$ cat src/rtl/pipe_stage_reg.sv
// pipe_stage_reg: elastic valid/ready pipeline register with stall, flush and optional skid entry
module pipe_stage_reg #(
  parameter int CTRL_WIDTH = 8,
  parameter int DATA_WIDTH = 128,
  parameter bit SKID       = 1
) (
  input  logic                  clk,
  input  logic                  rst_n,
  input  logic                  flush_i,
  input  logic                  up_valid_i,
  output logic                  up_ready_o,
  input  logic [CTRL_WIDTH-1:0] up_ctrl_i,
  input  logic [DATA_WIDTH-1:0] up_data_i,
  output logic                  dn_valid_o,
  input  logic                  dn_ready_i,
  output logic [CTRL_WIDTH-1:0] dn_ctrl_o,
  output logic [DATA_WIDTH-1:0] dn_data_o,
  output logic [1:0]            occ_o
);
  logic                  head_valid;
  logic [CTRL_WIDTH-1:0] head_ctrl;
  logic [DATA_WIDTH-1:0] head_data;
  logic                  push;
  logic                  pop;

  assign push       = up_valid_i & up_ready_o;
  assign pop        = head_valid & dn_ready_i;
  assign dn_valid_o = head_valid;
  assign dn_ctrl_o  = head_ctrl;
  assign dn_data_o  = head_data;

  if (SKID) begin : g_skid
    logic                  skid_valid;
    logic [CTRL_WIDTH-1:0] skid_ctrl;
    logic [DATA_WIDTH-1:0] skid_data;

    // Ready comes straight from the skid flop, so it never depends on dn_ready_i.
    assign up_ready_o = !skid_valid;
    assign occ_o      = {skid_valid, head_valid & !skid_valid};

    // Head/skid pair behaves as a 2-deep FIFO; control is zeroed whenever a slot empties.
    always_ff @(posedge clk) begin
      if (!rst_n) begin
        head_valid <= 1'b0;
        head_ctrl  <= '0;
        head_data  <= '0;
        skid_valid <= 1'b0;
        skid_ctrl  <= '0;
        skid_data  <= '0;
      end else if (flush_i) begin
        head_valid <= 1'b0;
        head_ctrl  <= '0;
        skid_valid <= 1'b0;
        skid_ctrl  <= '0;
      end else if (pop) begin
        if (skid_valid) begin
          head_ctrl  <= skid_ctrl;
          head_data  <= skid_data;
          skid_valid <= 1'b0;
          skid_ctrl  <= '0;
        end else if (push) begin
          head_ctrl <= up_ctrl_i;
          head_data <= up_data_i;
        end else begin
          head_valid <= 1'b0;
          head_ctrl  <= '0;
        end
      end else if (push) begin
        if (head_valid) begin
          skid_valid <= 1'b1;
          skid_ctrl  <= up_ctrl_i;
          skid_data  <= up_data_i;
        end else begin
          head_valid <= 1'b1;
          head_ctrl  <= up_ctrl_i;
          head_data  <= up_data_i;
        end
      end
    end
  end else begin : g_single
    assign up_ready_o = !head_valid | dn_ready_i;
    assign occ_o      = {1'b0, head_valid};

    // Single entry: load on push (replacing a popped head), drop to a bubble on pop or flush.
    always_ff @(posedge clk) begin
      if (!rst_n) begin
        head_valid <= 1'b0;
        head_ctrl  <= '0;
        head_data  <= '0;
      end else if (flush_i) begin
        head_valid <= 1'b0;
        head_ctrl  <= '0;
      end else if (push) begin
        head_valid <= 1'b1;
        head_ctrl  <= up_ctrl_i;
        head_data  <= up_data_i;
      end else if (pop) begin
        head_valid <= 1'b0;
        head_ctrl  <= '0;
      end
    end
  end
endmodule

$ cat config.mk
export PLATFORM = asap7
export DESIGN_NAME = pipe_stage_reg
export DESIGN_NICKNAME = d
export VERILOG_FILES = /design/src/rtl/pipe_stage_reg.sv
export SDC_FILE = /design/constraint.sdc
export NUM_CORES = 1
export LEC_CHECK = 0
export BUFFER_PORTS_ARGS = -buffer_cell BUFx3_ASAP7_75t_R
export CAP_MARGIN = 20
export CORE_MARGIN = 1
export CORE_UTILIZATION = 25
export CORNER = BC
export CTS_CLUSTER_SIZE = 30
export DETAILED_ROUTE_END_ITERATION = 8
export SLEW_MARGIN = 0
export SYNTH_ARGS = -nofsm -noshare
export SYNTH_HDL_FRONTEND = slang
export SYNTH_SLANG_ARGS = --single-unit
$ cat constraint.sdc
# times in ps, capacitances in fF
create_clock -name clk -period 274 [get_ports clk]
set_input_delay 13.7 -clock clk [delete_from_list [all_inputs] [get_ports clk]]
set_output_delay 13.7 -clock clk [all_outputs]
set_load 3 [all_outputs]
==> results.ini, run 1 <==
[critical_path]
cp.arrival_ps=303
cp_max_fo=31
critPathKind=flop to flop
worstPathRequired_ps=329
critPathCaptureType=flop
startpoint_type=flop

[finish]
num_antenna_cells=0
final_nets=2159
drive_above_1_share_pct=51.63
syn_to_final_growth_pct=42.39
fillers=2927
stdcell_area_sq_um=239.6

[floorplan]
rows=95
die_h_microns=27.94
io-pin-count=281
die_area_sq_um=780.8
core_sq_um=663.5
fp.dieW_microns=27.94
initial_utilization_pct=25.36

[flow_run]
drv_cap=0

[detailed_routing]
post-route-drc-count=0
wl_m3_microns=2284
drtIter0Drc=306
wl_per_cell_microns=2.104
vias_per_cell=6.641
num_vias=15048
dr_wl_m4_microns=463
drt_pass1_iterations=4
wl_m2_microns=1824
drt_wl_total_microns=4767
ant_nets=0

[power_and_ir_drop]
total_power_uw=3342
power.density_mw_per_mm2=13950
p_leak_uw=0.1588
irDropWorstVdd_v=0.005225

[clocking]
cts_sinks=274
cts_buffers=16
cts_tree=done
clock_path_buffers=3
clk_transition_reported_paths_ps=16
root_buffer=BUFx8
cts_setup_buffers=0
clk_latency_ps=68
cts_max_level=1

[sta]
clock_skew_ps=6.921
fin_tns_setup_ps=0
max_freq_mhz=4042
slew_viol_final=0
setup-violations-final=0
finalHoldViolations=0
rsz0062_at_grt=false
worstMarginPinSlew_ps=258.4
slew-limit-headroom_pct=19.25
period_share_pct=90.29
timing.final.ws_setup_ps=26.59
timing.final.crit_period_ps=247.4

[logic_synthesis]
yosysSeqAreaShare_pct=47.49
synth_cell_types=24
synth_top_area_share_pct=47.49
syn_nets=1387
ys.warnings.count=1
syn_inst=1246
postSynthAreaPerCell_sq_um=0.1350
ys_top_cells_by_area=DFFHQNx1, NAND2x1, AO32x1, OA211x2, AO21x1
synth_top_cell_by_area=DFFHQNx1
netlist_area_sq_um=168.3
ys_seq_elements=274

[place]
post-place-ws_ps=46.34
place_area_sq_um=192.4
port_buffers=280
dp_hpwl_microns=2961
gp_congestion=0.5434

[global_route]
grt_usage_pct=6.815
grt_start_max_net_pins=89
grt_pass1_vias=13469
grt_pass1_wl_microns=7071
overflow=0

[outcome]
status=finished, final reports clean

[worst_hold_path]
hold_path_class=input pin to flop

-- cells in the mapped netlist, drive strengths merged --
cell / n
NOR2: 3
AO221: 8
AO32: 132
OR5: 1
OA211: 130
INV: 150
AND2: 5
OR2: 1
NAND2: 269
OA21: 2
AOI21: 5
AND4: 1
DFFHQN: 274
AND3: 10
BUF: 121
OR3: 5
AO21: 129
-- sequential cells by signal, summed over array words and instances (netlist names) --
signal / flops
dn_ctrl_o: 8
g_skid.skid_valid: 1
g_skid.skid_ctrl: 8
g_skid.skid_data: 128
dn_data_o: 128
dn_valid_o: 1
-- placed cells by master, fill, tap and decap left out --
cell	instances
AND4x1	1
INVx5	1
INVx3	2
BUFx24	2
BUFx12	1
AND3x4	1
AO221x1	8
INVx4	1
AO21x1	129
INVx1	148
OA21x2	2
DFFHQNx1	274
NAND2x1	269
OA211x2	130
AND2x4	1
INVx6	1
AND2x2	4
INVx2	1
BUFx4f	1
OR3x1	5
BUFx8	3
BUFx2	557
AND3x1	9
BUFx16f	14
BUFx3	306
OR2x2	1
NOR2x2	2
OR5x2	1
NOR2x1	1
BUFx6f	15
AOI21x1	5
AO32x1	132
-- kinds of logic (layout without fill, tap and decap cells) --
kind of cell / Yosys count / in the layout / synth area share, %
compound gates: 406 / 406 / 26.03
buf+inv: 271 / 1053 / 11.08
flops: 274 / 274 / 47.49
simple gates: 295 / 295 / 15.40
-- worst paths after layout --
check	startpoint	end	slack [ps]	depth (start not counted)
worst max-delay path	g_skid.skid_valid$_SDFFE_PP0P_	g_skid.skid_data[26]$_SDFFE_PN0P_	27	7
worst min-delay path	dn_ready_i	g_skid.skid_valid$_SDFFE_PP0P_	4	5
worst max register to register	g_skid.skid_valid$_SDFFE_PP0P_	g_skid.skid_data[26]$_SDFFE_PN0P_	27	7
worst min register to register	dn_data_o[42]$_SDFFE_PN0P_	dn_data_o[42]$_SDFFE_PN0P_	44	2
-- where the power goes --
part | internal, uW | switching (uW)
clock | 670 | 564
sequential | 1570 | 21.1
combinational | 289 | 224
total | 2530 | 809
-- final cells by class --
| cell class | count | area, sq um | area share [%] |
|---|---|---|---|
| flip-flops and latches | 274 | 79.90 | 33.35 |
| repair buffers | 875 | 69.34 | 28.94 |
| inverters | 150 | 6.619 | 2.763 |
| clock buffers | 24 | 6.459 | 2.696 |
| multi-input cells | 701 | 69.95 | 29.20 |
| clock inverters | 4 | 0.3645 | 0.1521 |
| well taps | 238 | 6.940 | 2.897 |
-- routing by layer --
layer | vias up | part of all wire [%] | global-route usage, %
M7 | - | 0.063 | 0
M6 | 2 | 0 | 0
M5 | 2 | 4.0 | 1.799
M4 | 183 | 9.7 | 1.949
M3 | 990 | 48 | 13.68
M2 | 8016 | 38 | 15.75
M1 | 5855 | - | -
-- per-stage QoR --
| stage | hold slack, ps | util, % | std cells |
|---|---|---|---|
| 3_3_place_gp | 28.18 | 28.99 | 1684 |
| 5_1_grt | 3.529 | 36.11 | 2266 |
| 6_report | 3.931 | 36.11 | 2266 |
| 4_1_cts | -34.26 | 33.79 | 2055 |
| 2_1_floorplan | 16.32 | - | 1246 |
| 3_5_place_dp | 28.29 | 28.99 | 1684 |
-- worst max-delay path: stages, from the launching register on --
cell	delay, ps
DFFHQNx1	59
INVx2	16
OR5x2	39
BUFx6f	18
BUFx6f	28
NAND2x1	14
OA211x2	21
BUFx2	13
-- repair_timing --
action / 4_1_cts / 5_1_grt
setup endpoints to repair: 0 / 0
endpoints found under the hold margin: 274 / 187
gates resized for setup: 0 / 0
hold buffers: 343 / 211
Note: power is estimated with default switching activity, not from simulation.
==> run 2, diff against run 1 <==
Settings changed: MAX_ROUTING_LAYER set to M5.
==> results.ini, run 2 (synthesized netlist as in run 1, its figures left out) <==
[critical_path]
startpoint_type=flop
cp_max_fo=26
cpMaxStageDelayCell=OR5x2
worstPathRequired_ps=332
path_delay_family=simple AND/OR/NAND/NOR gates
crit_path_end=g_skid.skid_data[111]$_SDFFE_PN0P_
path_cells=INVx2 -> OR5x2 -> BUFx3 -> NAND2x1 -> OA211x2 -> BUFx2
cp.arrival_ps=312
critPathKind=flop to flop
r2r-end=g_skid.skid_data[111]$_SDFFE_PN0P_
crit_path_max_incr_delay_ps=66
worst-path-stages=6
critPathCaptureType=flop
worstReg2RegStart=g_skid.skid_valid$_SDFFE_PP0P_
r2r_cells=6
worst-r2r-setup-slack_ps=20
crit_buf_inv=3
cp-startpoint=g_skid.skid_valid$_SDFFE_PP0P_

[place]
dp_hpwl_microns=2903
gp_congestion=0.5867
port_buffers=280
dp.cells=1683

[clocking]
clock_path_buffers=3
clk_latency_ps=68
clk_transition_reported_paths_ps=14
root_buffer=BUFx8
cts_sinks=274
post_cts_resized=0
cts_tree=done
cts_max_level=1
cts_buffers=17

[sta]
setup-violations-final=0
slew-limit-headroom_pct=9.968
rsz0062_at_grt=false
clock_skew_ps=6.036
max_freq_mhz=3931
timing.final.crit_period_ps=254.4
worstMarginPinSlew_ps=288.1
period_share_pct=92.85
whs_ps=3.073
finalHoldViolations=0
slew_viol_final=0
fin_tns_setup_ps=0

[power_and_ir_drop]
irDropWorstVdd_v=0.006738
power.density_mw_per_mm2=14140
p_leak_uw=0.1598

[global_route]
grt_pass1_wl_microns=7037
overflow=0
grt_usage_pct=8.738
grt_start_max_net_pins=80
grt_pass1_vias=13377

[worst_hold_path]
hold_path_class=input pin to flop

[floorplan]
initial_utilization_pct=25.36
die_h_microns=27.94
core_sq_um=663.5
io-pin-count=281
fp.dieW_microns=27.94
rows=95
die_area_sq_um=780.8

[finish]
num_antenna_cells=0
final_nets=2159
syn_to_final_growth_pct=42.94
final_cells=2266
post-route-util_pct=36.25
drive_above_1_share_pct=51.63
final_common_cell=BUFx2
final_cell_mix=BUFx2, BUFx3, DFFHQNx1, NAND2x1, INVx1

[detailed_routing]
post-route-drc-count=0
num_vias=15066
drtIter0Drc=364
wl_per_cell_microns=2.075
ant_nets=0
drt_wl_total_microns=4701
vias_per_cell=6.649
drt_pass1_iterations=4

[outcome]
status=finished, final reports clean

[flow_run]
drv_cap=0

[run 2: changes by cell type in the layout (fill, tap and decap cells not counted)]
cell / before / now
BUFx24: 2 / 3
INVx8: 0 / 1
BUFx12: 1 / 0
BUFx6f: 15 / 20
CKINVDCx9p33: 0 / 1
BUFx2: 557 / 555
BUFx3: 306 / 300
INVx5: 1 / 2
[run 2: layout make-up]
cell class | count | area, sq um
inverter | 150 | 6.619
timing repair buffer | 874 | 69.55
clock buffer | 22 | 6.517
sequential | 274 | 79.90
tap | 238 | 6.940
clock inverter | 7 | 1.021
fill | 2872 | 423.0
multi-input combinational | 701 | 69.95
[run 2: worst min path at each step]
stage                       start                           endpoint  slack (ps)  cells after the start
floorplan            up_ctrl_i[2]   g_skid.skid_ctrl[2]$_SDFFE_PP0P_          16                      1
global placement     up_ctrl_i[4]   g_skid.skid_ctrl[4]$_SDFFE_PP0P_          28                      2
detailed placement   up_ctrl_i[4]   g_skid.skid_ctrl[4]$_SDFFE_PP0P_          28                      2
CTS                 up_data_i[94]  g_skid.skid_data[94]$_SDFFE_PN0P_         -36                      2
global route           dn_ready_i          dn_ctrl_o[2]$_SDFFE_PP0P_           2                      4
finish                 dn_ready_i          dn_ctrl_o[0]$_SDFFE_PP0P_           3                      4
[run 2: stage by stage]
step / power (uW) / setup WS (ps) / instance area (sq um)
2_1_floorplan: 1870 / 80.29 / 168.3
3_3_place_gp: 2013 / 36.29 / 192.6
3_5_place_dp: 2014 / 33.34 / 192.6
4_1_cts: 3353 / 23.82 / 225.1
5_1_grt: 3480 / 13.55 / 240.5
6_report: 3399 / 19.60 / 240.5
[run 2: what timing repair did]
item | 4_1_cts | 5_1_grt
setup buffers | 0 | 0
hold buffers | 343 | 211
hold endpoints to repair | 274 | 244
setup endpoints to repair | 0 | 0
[run 2: routing by layer]
metal | up-vias | global-route usage, % | routed length, microns
M1 | 5855 | - | -
M2 | 8060 | 15.79 | 1809
M3 | 962 | 13.36 | 2244
M4 | 189 | 1.969 | 460
M5 | 0 | 1.587 | 186
M6 | 0 | - | 0
M7 | - | - | 0
[run 2: worst register-to-register path: cells and delay by family, from the launching register on]
kind / cells / stage delay, ps
simple gates: 2 / 89
buf+inv: 3 / 76
flops: 1 / 58
compound gates: 1 / 21
[run 2: power by group]
part           total, uW  leakage, uW  switching [uW]  internal (uW)
Clock               1290      0.00717             594            699
Sequential          1600       0.0450            21.0           1570
Combinational        511        0.108             223            288
Total               3400        0.160             837           2560
